### src/rtl/flag_unit_if.sv
// Bus between an ALU datapath and the flag/condition unit.
// The master drives the ALU outputs and requests; the slave returns zero, flags and the evaluation result.
interface flag_if #(
    parameter int WIDTH = 64
);
    logic [WIDTH-1:0] result;
    logic             alu_carry;
    logic             alu_overflow;
    logic             set_flags;
    logic             cond_check;
    logic [3:0]       cond;
    logic             cbz;
    logic             zero;
    logic [3:0]       flags;
    logic             take_valid;
    logic             taken;

    modport master (
        output result,
        output alu_carry,
        output alu_overflow,
        output set_flags,
        output cond_check,
        output cond,
        output cbz,
        input  zero,
        input  flags,
        input  take_valid,
        input  taken
    );

    modport slave (
        input  result,
        input  alu_carry,
        input  alu_overflow,
        input  set_flags,
        input  cond_check,
        input  cond,
        input  cbz,
        output zero,
        output flags,
        output take_valid,
        output taken
    );
endinterface

### src/rtl/flag_unit.sv
// NZCV flag register with single-cycle condition evaluation (including CBZ/CBNZ).
// A set_flags in the same cycle as a request bypasses the register so the request sees the new flags.
module flag_unit #(
    parameter int WIDTH = 64
) (
    input logic   clk,
    input logic   reset,
    flag_if.slave fu
);

    typedef enum logic [3:0] {
        COND_EQ = 4'b0000,
        COND_NE = 4'b0001,
        COND_HS = 4'b0010,
        COND_LO = 4'b0011,
        COND_MI = 4'b0100,
        COND_PL = 4'b0101,
        COND_VS = 4'b0110,
        COND_VC = 4'b0111,
        COND_HI = 4'b1000,
        COND_LS = 4'b1001,
        COND_GE = 4'b1010,
        COND_LT = 4'b1011,
        COND_GT = 4'b1100,
        COND_LE = 4'b1101,
        COND_AL = 4'b1110,
        COND_NV = 4'b1111
    } cond_e;

    logic       live_z;
    logic [3:0] live_flags;
    logic [3:0] eval_flags;
    logic       cond_true;
    logic       outcome;

    logic [3:0] flags_q,      flags_d;
    logic       take_valid_q, take_valid_d;
    logic       taken_q,      taken_d;

    function automatic logic eval_cond(input logic [3:0] c, input logic [3:0] f);
        logic n, z, cy, v;
        logic res;
        {n, z, cy, v} = f;
        case (c)
            COND_EQ: res = z;
            COND_NE: res = !z;
            COND_HS: res = cy;
            COND_LO: res = !cy;
            COND_MI: res = n;
            COND_PL: res = !n;
            COND_VS: res = v;
            COND_VC: res = !v;
            COND_HI: res = cy & !z;
            COND_LS: res = !cy | z;
            COND_GE: res = (n == v);
            COND_LT: res = (n != v);
            COND_GT: res = !z & (n == v);
            COND_LE: res = z | (n != v);
            default: res = 1'b1;
        endcase
        return res;
    endfunction

    assign live_z     = ~|fu.result;
    assign live_flags = {fu.result[WIDTH-1], live_z, fu.alu_carry, fu.alu_overflow};
    assign eval_flags = fu.set_flags ? live_flags : flags_q;
    assign cond_true  = eval_cond(fu.cond, eval_flags);

    // CBZ/CBNZ looks only at the live zero; cond[0] picks the polarity.
    assign outcome = fu.cbz ? (fu.cond[0] ? !live_z : live_z) : cond_true;

    always_comb begin
        flags_d      = flags_q;
        take_valid_d = fu.cond_check;
        taken_d      = fu.cond_check & outcome;
        if (fu.set_flags) begin
            flags_d = live_flags;
        end
    end

    always_ff @(posedge clk or posedge reset) begin
        if (reset) begin
            flags_q      <= 4'b0000;
            take_valid_q <= 1'b0;
            taken_q      <= 1'b0;
        end else begin
            flags_q      <= flags_d;
            take_valid_q <= take_valid_d;
            taken_q      <= taken_d;
        end
    end

    assign fu.zero       = live_z;
    assign fu.flags      = flags_q;
    assign fu.take_valid = take_valid_q;
    assign fu.taken      = taken_q;

endmodule

### src/flat_wrapper.sv
// flat-port wrapper written by rule: the top's interface ports become plain ports
module flag_unit_flat 
#(
    parameter int WIDTH = 64
)
  (clk, reset, fu_result, fu_alu_carry, fu_alu_overflow, fu_set_flags, fu_cond_check, fu_cond, fu_cbz, fu_zero, fu_flags, fu_take_valid, fu_taken);
  flag_if #(.WIDTH(WIDTH)) fu_i ();
  input logic clk;
  input logic reset;
  input wire logic [$bits(fu_i.result)-1:0] fu_result;
  input wire logic [$bits(fu_i.alu_carry)-1:0] fu_alu_carry;
  input wire logic [$bits(fu_i.alu_overflow)-1:0] fu_alu_overflow;
  input wire logic [$bits(fu_i.set_flags)-1:0] fu_set_flags;
  input wire logic [$bits(fu_i.cond_check)-1:0] fu_cond_check;
  input wire logic [$bits(fu_i.cond)-1:0] fu_cond;
  input wire logic [$bits(fu_i.cbz)-1:0] fu_cbz;
  output wire logic [$bits(fu_i.zero)-1:0] fu_zero;
  output wire logic [$bits(fu_i.flags)-1:0] fu_flags;
  output wire logic [$bits(fu_i.take_valid)-1:0] fu_take_valid;
  output wire logic [$bits(fu_i.taken)-1:0] fu_taken;
  assign fu_i.result = fu_result;
  assign fu_i.alu_carry = fu_alu_carry;
  assign fu_i.alu_overflow = fu_alu_overflow;
  assign fu_i.set_flags = fu_set_flags;
  assign fu_i.cond_check = fu_cond_check;
  assign fu_i.cond = fu_cond;
  assign fu_i.cbz = fu_cbz;
  assign fu_zero = fu_i.zero;
  assign fu_flags = fu_i.flags;
  assign fu_take_valid = fu_i.take_valid;
  assign fu_taken = fu_i.taken;
  flag_unit #(.WIDTH(WIDTH)) u_core (.clk(clk), .reset(reset), .fu(fu_i));
endmodule
### config.mk
export PLATFORM = asap7
export DESIGN_NAME = flag_unit_flat
export DESIGN_NICKNAME = d
export VERILOG_FILES = /design/src/rtl/flag_unit_if.sv /design/src/rtl/flag_unit.sv /design/src/flat_wrapper.sv
export SDC_FILE = /design/constraint.sdc
export NUM_CORES = 1
export LEC_CHECK = 0
export ABC_AREA = 1
export BUFFER_PORTS_ARGS = -buffer_cell BUFx2_ASAP7_75t_R
export CAP_MARGIN = 20
export CORE_UTILIZATION = 42
export CORNER = BC
export CTS_CLUSTER_DIAMETER = 10
export DETAILED_ROUTE_END_ITERATION = 8
export HOLD_SLACK_MARGIN = 5.0
export PLACE_DENSITY = 0.9
export SYNTH_ARGS = -nofsm -noshare
export SYNTH_HDL_FRONTEND = slang
export SYNTH_SLANG_ARGS = --single-unit
export TNS_END_PERCENT = 100
### constraint.sdc
# times in ps, capacitances in fF
create_clock -name clk -period 170 [get_ports clk]
set_input_delay 25.5 -clock clk [delete_from_list [all_inputs] [get_ports clk]]
set_output_delay 25.5 -clock clk [all_outputs]
set_load 1 [all_outputs]
==> impl_metrics.csv, run 1 <==
group,metric,value,unit
outcome,status,"completed",
critical_path,cp_slowest_cell,"DFFASRHQNx1",
die,pin_count,82,
clock_tree,cts_resized,0,
critical_path,r2r-start,"u_core.fu.flags[3]",
die,die_area,59.20,um^2
power_and_ir_drop,worst_ir_drop_vdd,8118,uV
die,start_util,0.4491,
detailed_routing,wl_per_cell,1.152,um
critical_path,reg2reg_depth,8,
yosys,ys_ff_latch,6,
sta,min_period,163.8,ps
yosys,synth_warnings,1,
yosys,syn_inst,134,
detailed_routing,viasPerCell,4.989,
clock_tree,cts_tree,"done",
finish,fin_nets,306,
detailed_routing,drt_pre_antenna_iters,2,
critical_path,path_cells,"OAI21x1 > XNOR2x2 > NOR2x1 > OAI21x1 > NOR2x1 > OAI21x1 > NOR2x1 > AOI21x1",
clock_tree,cts_root_buf,"BUFx2",
sta,drv_slew,0,
placed_design,port_buffers,81,
sta,fin_skew,0.6394,ps
worst_hold_path,min_path_type,"input pin to flip-flop",
die,die_h,7.694,um
yosys,synth_comb_area_leader,"simple AND/OR/NAND/NOR gates",
yosys,avgSynthCellArea,0.1016,um^2
yosys,ys_seq_area_frac,0.1670,
detailed_routing,vias,1342,
sta,tightest_slew,38.60,ps
power_and_ir_drop,power,215.6,uW
global_routing,overflow,0,
finish,antenna_cells,0,
global_routing,grt_max_degree,9,
sta,period_share,0.9635,
critical_path,max_stage_delay,44,ps
detailed_routing,drt_iter0_drc,3,
critical_path,crit_type,"flip-flop to flip-flop",
power_and_ir_drop,leakagePower,0.01148,uW
critical_path,arrival,177,ps
yosys,synth.top_cells.by_area,"NOR2x1 (33%), NAND2x1 (17%), DFFASRHQNx1 (17%)",
yosys,yosysTopAreaCell,"NOR2x1",
critical_path,regToRegSetupSlack,6,ps
sta,fmax,6105,MHz
detailed_routing,wl_m2,101,um
critical_path,crit_path_start,"u_core.fu.flags[3]",
job,cap_violations,0,
sta,tns,0,ps
clock_tree,ctsHtreeMaxLevel,1,
global_routing,grt_pass1_wl,547,um
clock_tree,clk_latency,26,ps
die,coreArea,30.33,um^2
sta,maxSlewHeadroom,0.8794,
yosys,synth_compound_area_frac,0.1435,
detailed_routing,dr_wl_m3,130,um
detailed_routing,drt-total-wl,310,um
clock_tree,cts.clk_slew.worst_paths,10,ps
placed_design,dp_hpwl,300.4,um
clock_tree,numCtsBuffers,3,
sta,setup_violations,0,
critical_path,r2r-end,"u_core.fu.taken",
global_routing,grt_pass1_vias,1506,
global_routing,grt_usage,0.06927,
critical_path,crit_fanout,4,
critical_path,crit_path_end_kind,"flip-flop",
critical_path,crit_cells,8,
finish,area_delta_synth_final,58.45,%
critical_path,critPathLaunchType,"flip-flop",
critical_path,crit_end,"u_core.fu.taken",
yosys,synthSimpleGateAreaFrac,0.5824,
detailed_routing,drtAntennaViolNets,0,
yosys,synth_adder_area_share,0,
yosys,ys_types,17,
critical_path,cp.required,183,ps
finish,n_fill_cell,178,
detailed_routing,m4_wirelength,38,um
yosys,syn-cell-area,13.62,um^2
yosys,synthXorXnorAreaFrac,0.03640,
die,dieWidth,7.694,um
yosys,synth_top_area_share,0.3276,
detailed_routing,drc,0,
finish,final_layout_size_suffix_gt1_frac,0.4367,
die,rows,20,
placed_design,gp_congestion,0.4899,
sta,hold_viol,0,
clock_tree,cts.sinks,6,
clock_tree,clock_path_buffers,2,
critical_path,path_delay_family,"compound AO/OA/AOI/OAI gates",
critical_path,cp.buffers_inverters,0,
power_and_ir_drop,powerDensity,9991,nW/um^2
[metal layers]
metal  part of all wire  vias to the layer above  GRT usage
M1                    -                      590          -
M2                 0.33                      613     0.1267
M3                 0.42                       98     0.1299
M4                 0.12                       41    0.02968
M5                 0.13                        0    0.05628
M6                    0                        0          0
M7                    0                        -          0
[placed cells by master, fill, tap and decap left out, drive strengths merged]
cell type  count
OAI21          8
XNOR2          1
AND3           4
DFFASRHQN      6
AND2           4
NOR2          51
BUF           92
AND4           2
TIEHI          6
AO21           1
INV           16
XOR2           2
AOI21          8
NAND2         28
[sequential cells by signal, indices dropped and copies added, names as in the netlist]
register and flops:
u_core.fu.flags 4, u_core.fu.take_valid 1, u_core.fu.taken 1
[cells in the mapped netlist, drive strengths merged]
master,n
OAI21,8
TIEHI,1
AND4,2
BUF,2
INV,16
NOR2,51
AOI21,8
AO21,1
AND3,4
NAND2,28
XOR2,2
XNOR2,1
AND2,4
DFFASRHQN,6
[kinds of logic after synthesis]
family / count (synthesis)
AOI/OAI and AO/OA: 17
xor gates and xnor gates: 3
buffers and inverters: 18
DFF: 6
other: 1
and+or+nand+nor: 89
[worst reg2reg max path: stages, from the launching register on]
cell and delay, ps:
DFFASRHQNx1 44, OAI21x1 23, XNOR2x2 27, NOR2x1 8
OAI21x1 11, NOR2x1 10, OAI21x1 7, NOR2x1 10
AOI21x1 9
[metrics by stage]
step	worst slack, ps	cell area (um^2)	hold slack [ps]	std cells	util
5_1_grt	-0.2825	21.58	12.42	269	0.7115
6_report	6.207	21.58	12.52	269	0.7115
4_1_cts	3.076	21.40	11.92	267	0.7058
3_5_place_dp	-6.816	21.04	28.41	262	0.6938
2_1_floorplan	10.96	13.84	15.53	139	-
3_3_place_gp	-4.572	21.04	28.37	262	0.6938
[area by class of cell]
type | count | area [um^2] | area share
Tap cell | 40 | 1.166 | 0.05405
Multi-Input combinational cell | 109 | 10.38 | 0.4811
Clock buffer | 3 | 0.2187 | 0.01014
Timing Repair Buffer | 89 | 6.576 | 0.3047
Sequential cell | 6 | 2.274 | 0.1054
Inverter | 16 | 0.6998 | 0.03243
Tie cell | 6 | 0.2624 | 0.01216
[report_power, final]
group          internal (uW)  switching (uW)
Sequential              46.2            2.35
Clock                   23.4            19.1
Combinational           63.6            60.9
Total                    133            82.3
[how the worst min path moves through the flow]
stage	end	cells past startpoint	slack, ps	startpoint
after floorplan	u_core.fu.take_valid	0	16	fu_cond_check
after global placement	u_core.fu.take_valid	1	28	fu_cond_check
after detailed placement	u_core.fu.take_valid	1	28	fu_cond_check
after CTS	u_core.fu.take_valid	2	12	fu_cond_check
after global routing	u_core.fu.take_valid	2	12	fu_cond_check
final	u_core.fu.take_valid	2	13	fu_cond_check
[timing repair]
action,CTS,global route
setup buffers,0,2
hold buffers,2,0
endpoints found under the setup margin,0,1
hold endpoints to repair,4,0
(Power assumes the default switching activity.)
==> run 2: changes to the inputs <==
- PLACE_DENSITY: 0.9 -> 0.81
==> run 2 against run 1 <==
  * Global-route usage shrank 0.083 points
  * Critical path depth is the same
  * Clock power shrank 5.9%
  * Power shrank 2.1%
  * Non-clock buffer count shrank 2
  * Core utilization shrank 0.53 points
  * Wire length shrank 1.9%
  * Sequential power is essentially flat
==> impl_metrics.csv, run 2 (same netlist as run 1, synthesis figures left out) <==
group,metric,value,unit
clock_tree,cts.sinks,6,
clock_tree,cts_tree,"done",
power_and_ir_drop,worst_ir_drop_vdd,6484,uV
placed_design,gp_congestion,0.5084,
finish,layout_common_cells,"BUFx2 (85), NOR2x1 (51), NAND2x1 (26)",
outcome,status,"completed",
die,die_h,7.694,um
finish,final_common_cell,"BUFx2",
detailed_routing,vias,1307,
detailed_routing,viasPerCell,4.895,
sta,fmax,6007,MHz
detailed_routing,drc,0,
detailed_routing,drtAntennaViolNets,0,
finish,final_layout_size_suffix_gt1_frac,0.4317,
power_and_ir_drop,power,211.1,uW
worst_hold_path,min_path_type,"input pin to async pin",
critical_path,crit_type,"flip-flop to flip-flop",
sta,tns,0,ps
detailed_routing,wl_per_cell,1.139,um
critical_path,crit_fanout,5,
detailed_routing,drt_pre_antenna_iters,2,
sta,period_share,0.9793,
finish,stdcell_area,21.42,um^2
finish,area_delta_synth_final,57.28,%
placed_design,placed_area,21.04,um^2
sta,hold_slack,4.927,ps
sta,fin_skew,0.8266,ps
clock_tree,clk_latency,25,ps
clock_tree,cts_root_buf,"BUFx2",
critical_path,crit_path_end_kind,"flip-flop",
critical_path,arrival,178,ps
power_and_ir_drop,powerDensity,9857,nW/um^2
sta,maxSlewHeadroom,0.8736,
sta,hold_viol,0,
job,cap_violations,0,
die,coreArea,30.33,um^2
power_and_ir_drop,leakagePower,0.01137,uW
die,start_util,0.4491,
finish,fin_nets,304,
clock_tree,numCtsBuffers,3,
finish,largest_register_ffs,4,
sta,tightest_slew,40.45,ps
sta,drv_slew,0,
sta,setup_violations,0,
critical_path,path_delay_family,"compound AO/OA/AOI/OAI gates",
clock_tree,clock_path_buffers,2,
global_routing,grt_pass1_vias,1473,
die,dieWidth,7.694,um
die,rows,20,
clock_tree,cts_resized,0,
die,die_area,59.20,um^2
finish,antenna_cells,0,
detailed_routing,drt-total-wl,304,um
critical_path,max_stage_delay,45,ps
global_routing,grt_usage,0.06844,
global_routing,overflow,0,
critical_path,path_cells,"OAI21x1 > XNOR2x2 > NOR2x1 > OAI21x1 > NOR2x1 > OAI21x1 > NOR2x1 > AOI21x1",
global_routing,grt_pass1_wl,544,um
die,pin_count,82,
placed_design,dp_hpwl,303,um
critical_path,critPathLaunchType,"flip-flop",
critical_path,cp.buffers_inverters,0,
critical_path,cp.required,181,ps
clock_tree,cts.clk_slew.worst_paths,8,ps
global_routing,grt_max_degree,9,
sta,min_period,166.5,ps
detailed_routing,drt_iter0_drc,11,
clock_tree,ctsHtreeMaxLevel,1,
placed_design,port_buffers,81,
sta,rsz0062_at_grt,"yes",
critical_path,cp_slowest_cell,"DFFASRHQNx1",
[run 2: changes by cell type in the layout (fill, tap and decap cells not counted), sizes merged]
cell	delta
BUF	-2
[run 2: final cells by class]
cell class                      instances  area, um^2
Clock buffer                            3      0.2187
Timing Repair Buffer                   87       6.415
Multi-Input combinational cell        109       10.38
Inverter                               16      0.6998
Tie cell                                6      0.2624
Tap cell                               40       1.166
Sequential cell                         6       2.274
Fill cell                             207       8.908
[run 2: worst paths after layout]
path / slack (ps) / cells past startpoint / endpoint / start
worst max-delay path: 4 / 8 / u_core.fu.taken / u_core.fu.flags[3]
worst min-delay path: 5 / 2 / u_core.fu.taken / reset
worst max register to register: 4 / 8 / u_core.fu.taken / u_core.fu.flags[3]
worst min register to register: 48 / 1 / u_core.fu.flags[0] / u_core.fu.flags[0]
max in group asynchronous: 156 / 2 / u_core.fu.flags[2] / reset
min in group clk: 13 / 2 / u_core.fu.take_valid / fu_cond_check
[run 2: worst reg2reg max path, stage delays in order (launching register included)]
cell         delay (ps)
DFFASRHQNx1          45
OAI21x1              25
XNOR2x2              27
NOR2x1                9
OAI21x1              11
NOR2x1               10
OAI21x1               7
NOR2x1               10
AOI21x1               9
[run 2: timing repair]
| action | in CTS | in global routing |
|---|---|---|
| endpoints found under the hold margin | 1 | 0 |
| endpoints found under the setup margin | 0 | 1 |
| setup buffers | 0 | 1 |
| hold buffers | 1 | 0 |
[run 2: power breakdown]
group / switching, uW / leakage [uW] / internal [uW] / total, uW
combinational: 60.1 / 0.0105 / 62.2 / 122
sequential: 2.46 / 0.000693 / 46.3 / 48.8
clock: 16.7 / 0.000130 / 23.3 / 40.1
[run 2: metrics by stage]
stage,cells,utilization,setup slack (ps)
after floorplan,139,-,10.96
after global placement,262,0.6938,-4.779
after detailed placement,262,0.6938,-7.493
after CTS,266,0.7034,3.253
after global routing,267,0.7063,-1.503
final,267,0.7063,3.517
[run 2: layer usage]
layer / routed length (um) / global-route usage / vias to the layer above
M1: - / - / 586
M2: 92 / 0.1129 / 584
M3: 121 / 0.1209 / 95
M4: 54 / 0.06148 / 42
M5: 36 / 0.04690 / 0
M6: 0 / 0 / 0
M7: 0 / 0 / -
==> run 3: changes to the inputs <==
- clock period: 170 -> 173 ps (I/O delays scaled with it)
==> run 3 against run 2 <==
  * Non-clock buffer count increased by 1
  * Sequential power fell by 2%
  * Clock power rose by 1%
  * Global-route usage rose by 0.32 points
  * Count of clock-buffer cells in the layout unchanged
  * Via count decreased by 0.15%
  * Die area stayed put
  * Critical path type unchanged
  * Register-to-register slack improved by 4 ps
  * Sequential share of layout area about the same
  * Core utilization grew 0.24 points
  * Final cell count up 0.37%
==> impl_metrics.csv, run 3 (same netlist as run 1, synthesis figures left out) <==
group,metric,value,unit
outcome,status,"completed",
die,dieWidth,7.694,um
sta,drv_slew,0,
power_and_ir_drop,p_comb_frac,0.578,
critical_path,crit_path_start,"u_core.fu.flags[0]",
finish,final_util,0.7087,
finish,layout_common_cells,"BUFx2 (86), NOR2x1 (51), NAND2x1 (26)",
clock_tree,cts_tree,"done",
critical_path,arrival,178,ps
die,start_util,0.4491,
critical_path,crit_type,"flip-flop to flip-flop",
critical_path,r2r-start,"u_core.fu.flags[0]",
critical_path,critPathLaunchType,"flip-flop",
placed_design,post-place-ws,-4.997,ps
finish,largest_register_ffs,4,
sta,hold_viol,0,
sta,period_share,0.9587,
worst_hold_path,worstHoldPathCells,2,
die,pin_count,82,
detailed_routing,viasPerCell,4.869,
critical_path,regToRegSetupSlack,7,ps
critical_path,crit_fanout,5,
clock_tree,ctsHtreeMaxLevel,1,
detailed_routing,drt-total-wl,311,um
sta,maxSlewHeadroom,0.8721,
sta,worst_slack,7.142,ps
global_routing,grt_usage,0.07159,
finish,final_layout_size_suffix_gt1_frac,0.4342,
die,coreArea,30.33,um^2
sta,rsz0062_at_grt,"no",
finish,fin_nets,305,
job,cap_violations,0,
power_and_ir_drop,netSwitchingFraction,0.3793,
critical_path,crit_end,"u_core.fu.taken",
power_and_ir_drop,worst_ir_drop_vdd,6422,uV
power_and_ir_drop,clkPwrFrac,0.194,
global_routing,grt_pass1_wl,556,um
die,die_h,7.694,um
detailed_routing,drc,0,
critical_path,r2r-end,"u_core.fu.taken",
detailed_routing,drt_iter0_drc,6,
placed_design,port_buffers,81,
critical_path,reg2reg_depth,8,
clock_tree,numCtsBuffers,3,
clock_tree,clk_latency,26,ps
detailed_routing,m4_wirelength,56,um
critical_path,crit_path_end_kind,"flip-flop",
global_routing,grt_max_degree,9,
detailed_routing,drtAntennaViolNets,0,
placed_design,placed_cells,262,
placed_design,placed_area,21.04,um^2
finish,final_cells,268,
power_and_ir_drop,p_int,129.9,uW
sta,fmax,6029,MHz
placed_design,dp_hpwl,309.1,um
power_and_ir_drop,switchingPower,79.39,uW
sta,tightest_slew,40.91,ps
detailed_routing,wl_m2,90,um
detailed_routing,vias,1305,
die,die_area,59.20,um^2
detailed_routing,wl_per_cell,1.160,um
die,rows,20,
detailed_routing,dr_wl_m3,128,um
clock_tree,cts.clk_slew.worst_paths,9,ps
clock_tree,cts_root_buf,"BUFx2",
global_routing,overflow,0,
placed_design,gp_congestion,0.5061,
critical_path,cp.required,185,ps
clock_tree,cts.sinks,6,
finish,final_common_cell,"BUFx2",
clock_tree,clock_path_buffers,2,
worst_hold_path,min_path_type,"input pin to flip-flop",
detailed_routing,drt_pre_antenna_iters,2,
sta,fin_skew,0.8945,ps
finish,stdcell_area,21.49,um^2
sta,setup_violations,0,
power_and_ir_drop,leakagePower,0.01142,uW
finish,area_delta_synth_final,57.81,%
sta,min_period,165.9,ps
power_and_ir_drop,powerDensity,9740,nW/um^2
power_and_ir_drop,power_frac_seq,0.229,
global_routing,grt_pass1_vias,1457,
finish,antenna_cells,0,
-- run 3: cell count changes in the layout (fill, tap and decap cells not counted) --
cell,delta
BUFx2,+1
-- run 3: critical path, cell delays in order, from the launching register on --
cell and delay (ps):
DFFASRHQNx1 44, OAI21x1 24, XOR2x1 25, NOR2x1 11, OAI21x1 11, NOR2x1 10
OAI21x1 8, NOR2x1 10, AOI21x1 9
-- run 3: layout make-up --
cell class / instances / area [um^2]
fillers: 201 / 8.835
well taps: 40 / 1.166
flip-flops and latches: 6 / 2.274
clock buffers: 3 / 0.2187
inverters: 16 / 0.6998
multi-input cells: 109 / 10.38
tie cells: 6 / 0.2624
repair buffers: 88 / 6.488
-- run 3: power by group through the flow --
| stage | sequential (uW) | combinational [uW] | clock, uW |
|---|---|---|---|
| detailed placement | 48.6 | 119 | 0 |
| finish | 47.9 | 121 | 40.5 |
| floorplan | 48.3 | 64.0 | 0 |
| CTS | 47.9 | 120 | 41.6 |
| global placement | 48.5 | 118 | 0 |
| global route | 48.1 | 127 | 43.5 |
-- run 3: how the worst min path moves through the flow --
stage                        from                    to  slack, ps
finish              fu_cond_check  u_core.fu.take_valid         13
CTS                 fu_cond_check  u_core.fu.take_valid         13
detailed placement  fu_cond_check  u_core.fu.take_valid         29
global placement    fu_cond_check  u_core.fu.take_valid         29
floorplan           fu_cond_check  u_core.fu.take_valid         16
global route        fu_cond_check  u_core.fu.take_valid         12
-- run 3: per-stage QoR --
| stage | hold WS (ps) | total power [uW] | setup TNS (ps) |
|---|---|---|---|
| after floorplan | 15.98 | 112.3 | 0 |
| after global placement | 29.17 | 166.5 | -2.166 |
| after detailed placement | 28.89 | 167.8 | -4.997 |
| after CTS | 12.51 | 209.9 | 0 |
| after global routing | 11.71 | 218.5 | 0 |
| final | 12.89 | 209.3 | 0 |
-- run 3: repair_timing --
action / 4_1_cts / 5_1_grt
setup buffers: 0 / 1
hold buffers: 2 / 0
gates resized for setup: 0 / 0
setup endpoints to repair: 0 / 1
hold endpoints to repair: 4 / 0
-- run 3: routing by layer --
| layer | share of wire | global-route usage | up-vias |
|---|---|---|---|
| M2 | 0.29 | 0.1164 | 575 |
| M3 | 0.41 | 0.1289 | 98 |
| M5 | 0.11 | 0.05339 | 0 |
| M6 | 0 | 0 | 0 |
| M1 | - | - | 588 |
| M7 | 0 | 0 | - |
| M4 | 0.18 | 0.05866 | 44 |
